### config.mk
export PLATFORM = ihp-sg13g2
export DESIGN_NAME = result_drain_unit
export DESIGN_NICKNAME = d
export VERILOG_FILES = /design/src/rtl/tc_pkg.sv /design/src/rtl/result_drain_unit_sat_narrow.sv /design/src/rtl/result_drain_unit.sv
export SDC_FILE = /design/constraint.sdc
export NUM_CORES = 1
export LEC_CHECK = 0
export CORE_MARGIN = 22
export CORE_UTILIZATION = 35
export CTS_CLUSTER_DIAMETER = 50
export DETAILED_ROUTE_END_ITERATION = 7
export DONT_BUFFER_PORTS = 1
export PLACE_DENSITY = 0.54
export SLEW_MARGIN = 10
export SYNTH_ARGS = -nofsm -noshare
export SYNTH_HDL_FRONTEND = slang
export SYNTH_SLANG_ARGS = --single-unit
### constraint.sdc
create_clock -name clk -period 2.25 [get_ports clk]
set_input_delay 0.3375 -clock clk [delete_from_list [all_inputs] [get_ports clk]]
set_output_delay 0.3375 -clock clk [all_outputs]
set_load 0.03 [all_outputs]
### src/rtl/tc_pkg.sv
// Shared types and helpers for the tensor-core result path: array geometry,
// drain FSM states and the signed saturating narrow used on PE accumulators.
package tc_pkg;
    localparam int ARRAY_DIM  = 4;
    localparam int WARP_LANES = 8;
    localparam int NUM_PE     = ARRAY_DIM * ARRAY_DIM;

    typedef enum logic [1:0] {IDLE, BEAT0, BEAT1, DONE} drain_state_e;

    // Clamp a sign-extended value into the signed range of dw bits.
    function automatic logic signed [63:0] sat_narrow_f(input logic signed [63:0] v,
                                                        input int dw);
        logic signed [63:0] hi;
        logic signed [63:0] lo;
        hi = (64'sd1 <<< (dw - 1)) - 64'sd1;
        lo = -(64'sd1 <<< (dw - 1));
        if (v > hi)      return hi;
        else if (v < lo) return lo;
        else             return v;
    endfunction
endpackage

### src/rtl/result_drain_unit_sat_narrow.sv
// Combinational signed narrowing of one accumulator with saturation;
// ovf flags that the value had to be clamped.
module sat_narrow
    import tc_pkg::*;
#(
    parameter int ACC_WIDTH  = 32,
    parameter int DATA_WIDTH = 16
) (
    input  logic [ACC_WIDTH-1:0]  acc,
    output logic [DATA_WIDTH-1:0] value,
    output logic                  ovf
);
    generate
        if (ACC_WIDTH == DATA_WIDTH) begin : g_pass
            assign value = acc;
            assign ovf   = 1'b0;
        end else begin : g_sat
            logic signed [63:0] wide;
            logic signed [63:0] narrowed;
            always_comb begin
                wide     = 64'(signed'(acc));
                narrowed = sat_narrow_f(wide, DATA_WIDTH);
                value    = narrowed[DATA_WIDTH-1:0];
                ovf      = (narrowed != wide);
            end
        end
    endgenerate
endmodule

### src/rtl/result_drain_unit.sv
// Snapshots the 4x4 array accumulators on a matmul_done rise, saturates them
// and returns them to the warp register file as two 8-lane valid/ready beats.
module result_drain_unit
    import tc_pkg::*;
#(
    parameter int DATA_WIDTH = 16,
    parameter int ACC_WIDTH  = 32
) (
    input  logic                                  clk,
    input  logic                                  reset_n,
    input  logic                                  pause,
    input  logic                                  matmul_done,
    input  logic [NUM_PE-1:0][ACC_WIDTH-1:0]      acc_in,
    input  logic                                  wb_ready,
    output logic                                  wb_valid,
    output logic                                  wb_beat,
    output logic [WARP_LANES-1:0][DATA_WIDTH-1:0] wb_data,
    output logic                                  pe_clear,
    output logic                                  busy,
    output logic                                  drain_done,
    output logic                                  sat_flag,
    output logic                                  overrun
);
    drain_state_e state, state_nxt;
    logic done_q, pending, first_q;
    logic rise, capture;
    logic [NUM_PE-1:0][DATA_WIDTH-1:0] narrowed;
    logic [NUM_PE-1:0]                 ovf;
    logic [NUM_PE-1:0][DATA_WIDTH-1:0] res_q;

    generate
        for (genvar k = 0; k < NUM_PE; k++) begin : g_pe
            sat_narrow #(.ACC_WIDTH(ACC_WIDTH), .DATA_WIDTH(DATA_WIDTH)) u_sat (
                .acc   (acc_in[k]),
                .value (narrowed[k]),
                .ovf   (ovf[k])
            );
        end
    endgenerate

    assign rise    = matmul_done & ~done_q;
    // A rise that arrives while paused is remembered in pending; acc_in is
    // taken at the capture edge because the array holds its result meanwhile.
    assign capture = (state == IDLE) & (rise | pending) & ~pause;

    always_ff @(posedge clk or negedge reset_n) begin
        if (!reset_n) begin
            state    <= IDLE;
            done_q   <= 1'b0;
            pending  <= 1'b0;
            first_q  <= 1'b0;
            sat_flag <= 1'b0;
            overrun  <= 1'b0;
            res_q    <= '0;
        end else begin
            state   <= state_nxt;
            done_q  <= matmul_done;
            first_q <= capture;
            if (state == IDLE)
                pending <= (pending | rise) & ~capture;
            if (rise && state != IDLE)
                overrun <= 1'b1;
            if (capture) begin
                res_q    <= narrowed;
                sat_flag <= |ovf;
            end
        end
    end

    always_comb begin
        state_nxt  = state;
        wb_valid   = 1'b0;
        wb_beat    = 1'b0;
        busy       = (state != IDLE);
        drain_done = 1'b0;
        pe_clear   = first_q;
        case (state)
            IDLE:  if (capture) state_nxt = BEAT0;
            BEAT0: begin
                wb_valid = 1'b1;
                if (wb_ready) state_nxt = BEAT1;
            end
            BEAT1: begin
                wb_valid = 1'b1;
                wb_beat  = 1'b1;
                if (wb_ready) state_nxt = DONE;
            end
            DONE: begin
                drain_done = 1'b1;
                state_nxt  = IDLE;
            end
            default: state_nxt = IDLE;
        endcase
    end

    // Lane i of beat b is accumulator 8*b + i; data is zero outside a beat.
    always_comb begin
        for (int i = 0; i < WARP_LANES; i++) begin
            if (state == BEAT0)      wb_data[i] = res_q[i];
            else if (state == BEAT1) wb_data[i] = res_q[WARP_LANES + i];
            else                     wb_data[i] = '0;
        end
    end
endmodule

### ihp-sg13g2_excerpts/config.mk
# From ihp-sg13g2/config.mk (excerpt)
# A value set with ?= is a default, which the design's own settings replace.
export DONT_USE_CELLS += \
sg13g2_lgcp_1 \
sg13g2_sighold \
sg13g2_slgcp_1 \
sg13g2_dfrbp_2
export IO_PLACER_V ?= Metal2
export IO_PLACER_H ?= Metal3
export CORE_MARGIN ?= 17.5
export PLACE_DENSITY ?= 0.65
export MIN_ROUTING_LAYER    ?= Metal2
export MAX_ROUTING_LAYER    ?= Metal5
### ihp-sg13g2_excerpts/tech.lef
# From ihp-sg13g2/lef/sg13g2_tech.lef (excerpt)
LAYER Metal1
  TYPE ROUTING ;
  DIRECTION HORIZONTAL ;
  PITCH 0.42 ;
  WIDTH 0.16 ;
END Metal1
LAYER Metal2
  TYPE ROUTING ;
  DIRECTION VERTICAL ;
  PITCH 0.48 ;
  WIDTH 0.20 ;
END Metal2
LAYER Metal3
  TYPE ROUTING ;
  DIRECTION HORIZONTAL ;
  PITCH 0.42 ;
  WIDTH 0.20 ;
END Metal3
LAYER Metal4
  TYPE ROUTING ;
  DIRECTION VERTICAL ;
  PITCH 0.48 ;
  WIDTH 0.20 ;
END Metal4
LAYER Metal5
  TYPE ROUTING ;
  DIRECTION HORIZONTAL ;
  PITCH 0.42 ;
  WIDTH 0.20 ;
END Metal5
# From ihp-sg13g2/lef/sg13g2_stdcell.lef (excerpt)
SITE CoreSite
  CLASS CORE ;
  SIZE 0.48 BY 3.78 ;
END CoreSite
### ihp-sg13g2_excerpts/setRC.tcl
# From ihp-sg13g2/setRC.tcl (excerpt)
# kohm/um and pF/um, for estimates until the routed wires are extracted.
set_layer_rc -layer Metal2 -resistance 2.53519E-03 -capacitance 1.69121E-04
set_layer_rc -layer Metal3 -resistance 1.54329E-03 -capacitance 1.82832E-04
set_layer_rc -layer Metal4 -resistance 6.31424E-04 -capacitance 1.66454E-04
set_layer_rc -layer Metal5 -resistance 6.84051E-04 -capacitance 8.57431E-05
set_wire_rc -signal -resistance 2.07259E-03 -capacitance 1.73072E-04
set_wire_rc -clock -resistance 2.48603E-03 -capacitance 1.44812E-04
### ihp-sg13g2_excerpts/cells.lib
/* Parts of the Liberty data used for synthesis and timing (excerpt, values as in the source).
   Cells: for some kinds of gate, the type with the most instances after synthesis (run 1). It also
   covers part of the worst setup path after layout (run 1). Some of that path's arcs have their
   delay table, with only the index points near the path's slews and loads. Everything else is left
   out. */
/* ihp-sg13g2/lib/sg13g2_stdcell_typ_1p20V_25C.lib */
library (sg13g2_stdcell_typ_1p20V_25C) {
  delay_model : table_lookup;
  capacitive_load_unit (1,pf);
  leakage_power_unit : "1pW";
  time_unit : "1ns";
  voltage_unit : "1V";
  nom_temperature : 25;
  nom_voltage : 1.2;
  operating_conditions (sg13g2_stdcell_typ_1p20V_25C) {
    process : 1;
    temperature : 25;
    voltage : 1.2;
  }
  lu_table_template (TIMING_DELAY_7x7ds1) {
    variable_1 : input_net_transition;
    variable_2 : total_output_net_capacitance;
  }
  cell (sg13g2_buf_1) {
    area : 7.2576;
    pin (X) {
      direction : "output";
      function : "A";
      timing () {
        related_pin : "A";
        timing_sense : positive_unate;
        timing_type : combinational;
        cell_rise (TIMING_DELAY_7x7ds1) {
          index_1 ("0.0186, 0.0966, 0.174, 0.3294");
          index_2 ("0.039, 0.0648");
          values ( \
            "0.158891, 0.230819", \
            "0.192875, 0.26469", \
            "0.214343, 0.286279", \
            "0.246186, 0.317797" \
          );
        }
      }
    }
    pin (A) {
      direction : "input";
      capacitance : 0.00226339;
    }
  }
  cell (sg13g2_dfrbpq_1) {
    area : 48.9888;
    cell_leakage_power : 510.516;
    pin (Q) {
      direction : "output";
      function : "IQ";
      timing () {
        related_pin : "CLK";
        timing_sense : non_unate;
        timing_type : rising_edge;
        cell_rise (TIMING_DELAY_7x7ds1) {
          index_1 ("0.0186, 0.0966, 0.174");
          index_2 ("0.0234, 0.039, 0.0648");
          values ( \
            "0.221556, 0.264872, 0.336742", \
            "0.259702, 0.303134, 0.374646", \
            "0.28525, 0.328671, 0.400172" \
          );
        }
      }
    }
    pin (CLK) {
      direction : "input";
      capacitance : 0.00276968;
    }
    pin (D) {
      direction : "input";
      capacitance : 0.00141962;
    }
    pin (RESET_B) {
      direction : "input";
      capacitance : 0.00508666;
    }
    ff (IQ,IQN) {
      clear : "RESET_B'";
      clocked_on : "CLK";
      next_state : "D";
    }
  }
  cell (sg13g2_inv_1) {
    area : 5.4432;
    cell_leakage_power : 63.0032;
    pin (Y) {
      direction : "output";
      function : "!(A)";
      timing () {
        related_pin : "A";
        timing_sense : negative_unate;
        timing_type : combinational;
        cell_rise (TIMING_DELAY_7x7ds1) {
          index_1 ("0.0186, 0.0966");
          index_2 ("0.001, 0.0234, 0.039, 0.0648");
          values ( \
            "0.0205647, 0.0848969, 0.128137, 0.199515", \
            "0.0398334, 0.127379, 0.172342, 0.243951" \
          );
        }
      }
    }
    pin (A) {
      direction : "input";
      capacitance : 0.00286745;
    }
  }
  cell (sg13g2_nand2_1) {
    area : 7.2576;
    cell_leakage_power : 81.2456;
    pin (Y) {
      direction : "output";
      function : "!(A*B)";
    }
    pin (A) {
      direction : "input";
      capacitance : 0.00288593;
    }
    pin (B) {
      direction : "input";
      capacitance : 0.00297812;
    }
  }
  cell (sg13g2_nor2b_1) {
    area : 9.072;
    pin (Y) {
      direction : "output";
      function : "!(A+!B_N)";
      timing () {
        related_pin : "B_N";
        timing_sense : positive_unate;
        timing_type : combinational;
        cell_rise (TIMING_DELAY_7x7ds1) {
          index_1 ("0.0966, 0.174");
          index_2 ("0.001, 0.0234");
          values ( \
            "0.105429, 0.236985", \
            "0.126989, 0.258726" \
          );
        }
      }
    }
    pin (A) {
      direction : "input";
      capacitance : 0.00292348;
    }
    pin (B_N) {
      direction : "input";
      capacitance : 0.00226593;
    }
  }
  cell (sg13g2_o21ai_1) {
    area : 9.072;
    cell_leakage_power : 126.64;
    pin (Y) {
      direction : "output";
      function : "!((A1+A2)*B1)";
    }
    pin (A1) {
      direction : "input";
      capacitance : 0.00337155;
    }
    pin (A2) {
      direction : "input";
      capacitance : 0.0033406;
    }
    pin (B1) {
      direction : "input";
      capacitance : 0.00320963;
    }
  }
}
Word level (Yosys, flattened, before mapping)
Index checks and enable logic that the tools add are counted.
Widths: inputs -> output; s select.
Cells by class
  muxes and demuxes: 55
  magnitude comparators: 32
  bitwise gates (word level): 8
  reductions and logical operators: 6
  equal/unequal tests: 22
Operators with widths (count)
  $mux 64: 32
  $ne 64x32->1: 16
  $gt 32x16->1 const B: 16
  $lt 32x16->1 const B: 16
  $mux 16: 16
  $reduce_or 16->1: 1
  $pmux 2 s4: 1
  $mux 2: 3
  $ne 2x2->1 const B: 3
  $and 1x1->1: 4
  $eq 2x2->1 const B: 2
  $mux 1: 3
  $not 1->1: 3
  $reduce_and 3->1: 1
  $eq 2x1->1 const B: 1
  $logic_not 2->1: 1
  $reduce_bool 2->1: 1
  $reduce_or 2->1: 1
  $logic_and 1x1->1: 1
  $or 1x1->1: 1
Storage, ports and cells
  register bits after elaboration: 263
  input port bits: 517

Longest topological paths before layout
Gate-level depths: netlist (run 1).
  word-level depth: 7
  gate-level depth with buffers: 8
  depth with buffers taken out: 6

Modules after synthesis
Synthesis (run 1) repeated with hierarchy kept, for this count alone.
Unflattened totals
  cells, all modules: 1353
  area total of the unflattened synthesis: 27583.1 um2
By module, submodules not included
  result_drain_unit: times used 1, area an instance 21341.5 um2, cells an instance 857, seq. area each 12884.1 um2
  sat_narrow: times used 16, area an instance 390.1 um2, cells an instance 31, seq. area each 0.0 um2

Least setup slack after synthesis (run 1)
No wires, ideal clock.
  kind: input -> register
  from: input port acc_in[15] (netlist name)
  to: register sat_flag
  stages: 7
  setup slack: 0.982 ns
  setup time: 0.129 ns
  data arrival time: 1.139 ns
  path through: nand4_1 -> or4_1 -> a21o_1 -> buf_4 -> a221oi_1 -> and4_1 -> a22oi_1
Between the ends
  longest elaborated chain between the ends: 5
RTL lines
  start, declared: RTL line result_drain_unit.sv:13  | input logic [NUM_PE-1:0][ACC_WIDTH-1:0] acc_in,
  $lt 32x16->1: RTL line tc_pkg.sv:18  | else if (v < lo) return lo;
  $mux 64: RTL line tc_pkg.sv:18
  $mux 64: RTL line tc_pkg.sv:17  | if (v > hi) return hi;
  $ne 64x32->1 (*): RTL line result_drain_unit_sat_narrow.sv:24  | ovf = (narrowed != wide);
  $reduce_or 16->1 (*): RTL line result_drain_unit.sv:65  | sat_flag <= |ovf;
  end signal, assigned: RTL line result_drain_unit.sv:65
  end, declared: RTL line result_drain_unit.sv:21  | output logic sat_flag,
Mark *: on every way between the ends. The rest lies on a longest branch, timed or not.
A chain may end at the register's enable or synchronous reset.

Use of the excerpt's cells after synthesis (run 1)
Cells by type
  o21ai_1: count 269, area of all instances 2440.4 um2
  dfrbpq_1: count 263, area of all instances 12884.1 um2
  nand2_1: count 262, area of all instances 1901.5 um2
  inv_1: count 188, area of all instances 1023.3 um2
  buf_1: count 39, area of all instances 283.0 um2
  nor2b_1: count 4, area of all instances 36.3 um2
  types not in the excerpt (28): count 678, area of all instances 7466.6 um2
  all cells: count 1703, area of all instances 26035.2 um2

Worst setup path after layout (run 1), arc by arc
With extracted wires. A load is pins plus wire; the timer also models wire resistance, so a delay can differ from the table's value at that load.
Start of the path
  kind: register -> output
  clock arrival at the launching flip-flop: 0.3297 ns
Arc by arc
  dfrbpq_1: timing arc CLK->Q, edge in and out rise->rise, wire delay to the input 0.0000 ns, slew at the input 0.0237 ns, fanout 6, load 0.0247 pF, arc delay 0.2274 ns
  nor2b_1: timing arc B_N->Y, edge in and out rise->rise, wire delay to the input 0.0001 ns, slew at the input 0.1061 ns, fanout 1, load 0.0094 pF, arc delay 0.1573 ns
  buf_8: timing arc A->X, edge in and out rise->rise, wire delay to the input 0.0000 ns, slew at the input 0.1012 ns, fanout 8, load 0.0713 pF, arc delay 0.1216 ns
  buf_8: timing arc A->X, edge in and out rise->rise, wire delay to the input 0.0004 ns, slew at the input 0.0497 ns, fanout 8, load 0.0675 pF, arc delay 0.0954 ns
  buf_1: timing arc A->X, edge in and out rise->rise, wire delay to the input 0.0045 ns, slew at the input 0.0470 ns, fanout 8, load 0.0422 pF, arc delay 0.1796 ns
  buf_1: timing arc A->X, edge in and out rise->rise, wire delay to the input 0.0012 ns, slew at the input 0.1770 ns, fanout 7, load 0.0394 pF, arc delay 0.2157 ns
  a22oi_1: timing arc A2->Y, edge in and out rise->fall, wire delay to the input 0.0006 ns, slew at the input 0.1663 ns, fanout 1, load 0.0048 pF, arc delay 0.1163 ns
  inv_1: timing arc A->Y, edge in and out fall->rise, wire delay to the input 0.0000 ns, slew at the input 0.0724 ns, fanout 1, load 0.0345 pF, arc delay 0.1452 ns
At the end point
  data arrival time: 1.5961 ns
  data required time: 1.9125 ns
  setup slack: 0.3164 ns

==> results of run 1 <==
-- what timing repair did --
item / CTS / global route
setup buffers: 0 / 0
hold buffers: 1 / 0
endpoints found under the hold margin: 1 / 0
-- placed cells by master (no fill, tap or decap), types with 7 or more instances in the layout --
cell      synthesis  final
o21ai_1         269    269
dfrbpq_1        263    263
nand2_1         262    262
inv_1           188    198
a22oi_1         182    182
buf_1            39    145
nor2_1          100    100
nand4_1          74     74
nor4_1           61     61
buf_16            1     53
a21oi_1          46     46
nor4_2           18     18
buf_8            12     18
nor2_2           15     15
nand3_1          12     12
mux2_1           11     11
a21o_1           10     10
xnor2_1          10     10
inv_2             0      9
buf_2            49      8
nor3_1            7      7
-- power breakdown --
part           switching, W  total (W)  internal, W
Sequential         0.000730     0.0101      0.00932
Clock               0.00176    0.00567      0.00391
Combinational       0.00329    0.00453      0.00124
Total               0.00577     0.0202       0.0145
-- worst max-delay path, stage by stage (launching register included) --
cell and delay [ps]:
dfrbpq_1 230, nor2b_1 160, buf_8 120, buf_8 100
buf_1 180, buf_1 220, a22oi_1 120, inv_1 150
-- final cells by class --
| cell class | count | area, um2 |
|---|---|---|
| Clock buffer | 67 | 2730 |
| Sequential cell | 263 | 12900 |
| Inverter | 188 | 1020 |
| Clock inverter | 24 | 174 |
| Fill cell | 4619 | 44400 |
| Timing Repair Buffer | 159 | 1250 |
| Multi-Input combinational cell | 1123 | 10700 |
-- per-stage QoR --
step                      hold WS, ps  cell area, um2  instances  utilization, %  total power, W
after floorplan                   263           26000       1703               -          0.0133
after global placement            272           25800       1732            35.3          0.0146
after detailed placement          277           25800       1732            35.3          0.0146
after CTS                        60.3           28700       1824            39.3          0.0203
after global routing             47.1           28700       1824            39.3          0.0211
final                             107           28700       1824            39.3          0.0202
-- layer usage --
| metal | vias to the layer above | global-route usage, % | routed length (um) |
|---|---|---|---|
| Metal1 | 6383 | - | - |
| Metal2 | 6424 | 24.3 | 41000 |
| Metal3 | 329 | 17.2 | 39100 |
| Metal4 | 6 | 0.296 | 2320 |
| Metal5 | - | 0 | 36 |
-- state kept, by name, indices dropped and copies added, names as in the netlist --
name	count
done_q	1
res_q	256
pe_clear	1
pending	1
overrun	1
state	2
sat_flag	1
-- worst min-delay path by stage --
stage	startpoint	endpoint	slack (ps)	depth (start not counted)
6_report	acc_in[166]	res_q[86]$_DFFE_PN0P_	110	2
5_1_grt	acc_in[164]	res_q[84]$_DFFE_PN0P_	50	2
4_1_cts	acc_in[164]	res_q[84]$_DFFE_PN0P_	60	2
3_5_place_dp	res_q[102]$_DFFE_PN0P_	res_q[102]$_DFFE_PN0P_	280	2
3_3_place_gp	res_q[191]$_DFFE_PN0P_	res_q[191]$_DFFE_PN0P_	270	2
2_1_floorplan	res_q[21]$_DFFE_PN0P_	res_q[21]$_DFFE_PN0P_	260	2
-- cells by family (layout without fill, tap and decap cells) --
family          Yosys count  in the layout
buf+inv                 317            438
mux                      11             11
simple gates            593            593
compound gates          509            509
flops                   263            263
xor+xnor                 10             10
-- Yosys cell counts --
master,instances
xnor2_1,10
a221oi_1,1
a22oi_1,182
buf_2,49
nand3b_1,2
nor2b_1,4
or2_1,6
nor2_2,15
nor3_1,7
nor2b_2,1
inv_1,188
or4_1,5
and2_1,6
and4_1,6
or3_1,1
mux2_1,11
dfrbpq_1,263
buf_4,28
nand3_1,12
nand2b_1,6
nor4_1,61
buf_16,1
nand2_1,262
nand2_2,3
nor3_2,4
a21o_1,10
nor2_1,100
o21ai_1,269
nand4_1,74
a21oi_1,46
nor4_2,18
buf_8,12
buf_1,39
a21oi_2,1
==> impl_metrics.toml, run 1 <==
[yosys]
synth_compound_area_share_pct = 19.2
synth_top_cell_by_area = "dfrbpq_1"
netlist.area_leader.share_pct = 49.5
yosysUniqueCellTypes = 34
synth_simple_gate_area_share_pct = 20.5
synth-seq-cells = 263
yosys-top-cells-area = "dfrbpq_1, o21ai_1, a22oi_1"
syn_nets = 2220
syn_area_mm2 = 0.0260
synth_xor_area_share_pct = 0.558
syn_avg_cell_area_um2 = 15.3
yosys_warnings = 1
synth_mux_area_share_pct = 0.767
synth_comb_area_leader = "simple AND/OR/NAND/NOR gates"
syn_inst = 1703
ys_seq_area_share_pct = 49.5

[clock_tree]
clkTransAtPathRegs_ps = 20
clock-sinks = 263
root_buffer = "buf_8"
insertion_delay_ps = 340
cts_resized = 0
cts_tree = "done"
clock_path_buffers = 3
numCtsBuffers = 56
htreeDepth = 3

[die]
dieArea_mm2 = 0.100
start_util_pct = 35.6
ios = 652
row_count = 71
die_h_um = 317
die_w_um = 317
core_mm2 = 0.0732
taps = 0

[sta]
setup_viol = 0
drv_fanout = 0
finalCriticalPeriod_ps = 1930
clock_skew_ps = 11.4
rsz0062_at_grt = "no"
worst_pin_slew_ps = 989
maxSlewHeadroom_pct = 60.6
tns_ps = 0
slew_violations = 0
fmax_mhz = 517
finalCritPeriodShare_pct = 85.9
hold_viol = 0
setup_slack_ps = 316

[routing]
vias = 13100
viasPerCell = 7.21
ant_nets = 0
wl_per_cell_um = 45.2
dr.pass1.iters = 5
drc = 0
drt-initial-drc-count = 706
wirelength_um = 82500

[critical_path]
critical_path.endpoint_type = "output pin"
path_class = "reg2out"
cp.required_ps = 1910
timing.rr.end = "res_q[42]$_DFFE_PN0P_"
r2r_cells = 7
startpoint_type = "flip-flop"
cp_max_fo = 8
r2r_setup_slack_ps = 720
cp.arrival_ps = 1600
crit_path_start = "state[1]$_DFFE_PN0P_"
cp-endpoint = "wb_data[45]"
rr_startpoint = "state[0]$_DFFE_PN0P_"

[global_route]
grt_pass1_vias = 13200
grt_first_pass_wirelength_um = 113000
antenna_found_initial = 0
grt_usage_pct = 10.3
overflow = 0
grt_max_degree = 264

[placement]
pre_cts_slack_ps = 134
dp_hpwl_um = 68500
numPortBuffers = 0
gp_congestion = 0.704

[pwr]
leakagePower_nw = 2920
ir_worst_vdd_v = 0.0101
power_density_mw_per_mm2 = 704

[final_layout]
diodes = 0
layout-drive-gt1-share_pct = 7.46
syn_to_final_growth_pct = 10.4
layout.nets = 2308

[status]
status = "completed"

[min_path]
hp-class = "in2reg"

[flow_run]
max-cap-violations = 0
Note: power is estimated with default switching activity, not from simulation.
==> inputs of run 2 (changes only) <==
--- a/config.mk
+++ b/config.mk
@@ -10,6 +10,7 @@
 export CTS_CLUSTER_DIAMETER = 50
 export DETAILED_ROUTE_END_ITERATION = 7
 export DONT_BUFFER_PORTS = 1
+export GPL_TIMING_DRIVEN = 0
 export PLACE_DENSITY = 0.54
 export SLEW_MARGIN = 10
 export SYNTH_ARGS = -nofsm -noshare
==> run 2 against run 1 <==
  * Non-clock buffer count grew 73
  * Combinational power grew 12%
  * Sequential power is essentially flat
  * Highest routed layer unchanged
  * Count of clock-buffer cells in the layout grew 24
  * Critical path type unchanged
  * Clock skew shrank 6.1 ps
  * Register-to-register slack lost 480 ps
  * Clock power grew 25%
  * Power grew 9.9%
  * Wire length grew 16%
==> impl_metrics.toml, run 2 (same netlist as run 1, synthesis figures left out) <==
[routing]
dr.pass1.iters = 7
wl_per_cell_um = 49.7
drt-initial-drc-count = 996
viasPerCell = 7.38
vias = 14100
drc = 0
wirelength_um = 95300
ant_nets = 0

[placement]
dp_hpwl_um = 78900
dp.cells = 1805
gp_congestion = 0.701
numPortBuffers = 0

[die]
row_count = 71
dieArea_mm2 = 0.100
taps = 0
die_h_um = 317
start_util_pct = 35.6
die_w_um = 317
ios = 652
core_mm2 = 0.0732

[clock_tree]
root_buffer = "buf_8"
insertion_delay_ps = 350
htreeDepth = 3
clock-sinks = 263
clock_path_buffers = 3
numCtsBuffers = 62
cts_tree = "done"
clkTransAtPathRegs_ps = 30
post-cts-setup-buffer-count = 0

[final_layout]
layout.nets = 2387
largest_register_ffs = 256
n_fill_cell = 4519
diodes = 0
final_common_cell = "o21ai_1"
multiInputGateArea_mm2 = 0.0107
syn_to_final_growth_pct = 17.9
fin_cells = 1916
seqCellArea_mm2 = 0.0129
top_register = "res_q"
layout-drive-gt1-share_pct = 15.0
layout_common_cells = "o21ai_1, nand2_1, dfrbpq_1"
reg_top3 = "res_q (256), state (2)"

[critical_path]
cp.required_ps = 1910
startpoint_type = "flip-flop"
cp.arrival_ps = 1710
cp_max_fo = 8
path_class = "reg2out"
critical_path.endpoint_type = "output pin"

[pwr]
power_density_mw_per_mm2 = 724
ir_worst_vdd_v = 0.0196
intPower_w = 0.0158
clkPwrFrac_pct = 31.9
leakagePower_nw = 2850
combPwrFrac_pct = 22.8
swShare_pct = 28.7
net-switching-power_w = 0.00639
power_frac_seq_pct = 45.3

[global_route]
overflow = 0
grt_max_degree = 264
grt_pass1_vias = 14300
grt_first_pass_wirelength_um = 129000
grt_usage_pct = 12.0
antenna_found_initial = 0

[sta]
whs_ps = 90.9
slew_violations = 0
clock_skew_ps = 5.25
drv_fanout = 0
rsz0062_at_grt = "no"
finalCritPeriodShare_pct = 91.0
fmax_mhz = 489
finalCriticalPeriod_ps = 2050
setup_viol = 0
maxSlewHeadroom_pct = 80.1
worst_pin_slew_ps = 500
hold_viol = 0

[min_path]
hp-class = "in2reg"

[flow_run]
max-cap-violations = 0

[status]
status = "completed"
## run 2: repair_timing
action                                  in CTS  in global routing
resized for setup                           33                 30
endpoints found under the setup margin     231                145
endpoints found under the hold margin        1                  0
hold buffers                                 1                  0
## run 2: final cells by class
cell class / count / area share, %
flip-flops and latches: 263 / 42.0
multi-input cells: 1123 / 34.8
clock buffers: 91 / 11.7
plain buffers: 129 / 4.84
inverters: 188 / 3.48
repair buffers: 103 / 2.75
clock inverters: 19 / 0.467
## run 2: final timing paths
check / start / to / slack [ps] / cells past startpoint
max in group asynchronous: reset_n / res_q[176]$_DFFE_PN0P_ / 1740 / 0
setup / recovery: state[0]$_DFFE_PN0P_ / wb_data[19] / 200 / 8
hold reg to reg: res_q[179]$_DFFE_PN0P_ / res_q[179]$_DFFE_PN0P_ / 280 / 2
setup reg to reg: state[0]$_DFFE_PN0P_ / res_q[85]$_DFFE_PN0P_ / 240 / 12
min in group asynchronous: reset_n / res_q[108]$_DFFE_PN0P_ / 150 / 0
hold / removal: acc_in[66] / res_q[34]$_DFFE_PN0P_ / 90 / 2
## run 2: per-layer routing
metal / routed length (um) / track usage, %
Metal2: 46700 / 28.1
Metal3: 45000 / 20.2
Metal4: 3490 / 0.334
Metal5: 75 / 0
## run 2: power groups by stage
stage          clock network [W]  logic, W  registers (W)
6_report                 0.00710   0.00506         0.0101
5_1_grt                  0.00733   0.00560         0.0102
4_1_cts                  0.00712   0.00506         0.0101
3_5_place_dp                   0   0.00499         0.0101
3_3_place_gp                   0   0.00461         0.0101
2_1_floorplan                  0   0.00345        0.00984
## run 2: stage by stage
stage / utilization (%) / setup TNS [ps] / instance area (um2) / total power, W / setup WS, ps
after floorplan: - / 0 / 26000 / 0.0133 / 982
after CTS: 41.9 / 0 / 30600 / 0.0222 / 1.74
after detailed placement: 36.6 / -49610 / 26800 / 0.0151 / -626
after global placement: 35.6 / 0 / 26000 / 0.0147 / 244
after global routing: 42.0 / 0 / 30700 / 0.0232 / 0.869
final: 42.0 / 0 / 30700 / 0.0222 / 203
## run 2: critical path, cell delays in order, from the launching register on
cell and delay, ps:
dfrbpq_2 230, nor2b_1 130, buf_1 160, buf_4 160, buf_8 110, buf_1 140, buf_2 180, a22oi_1 80
inv_1 150
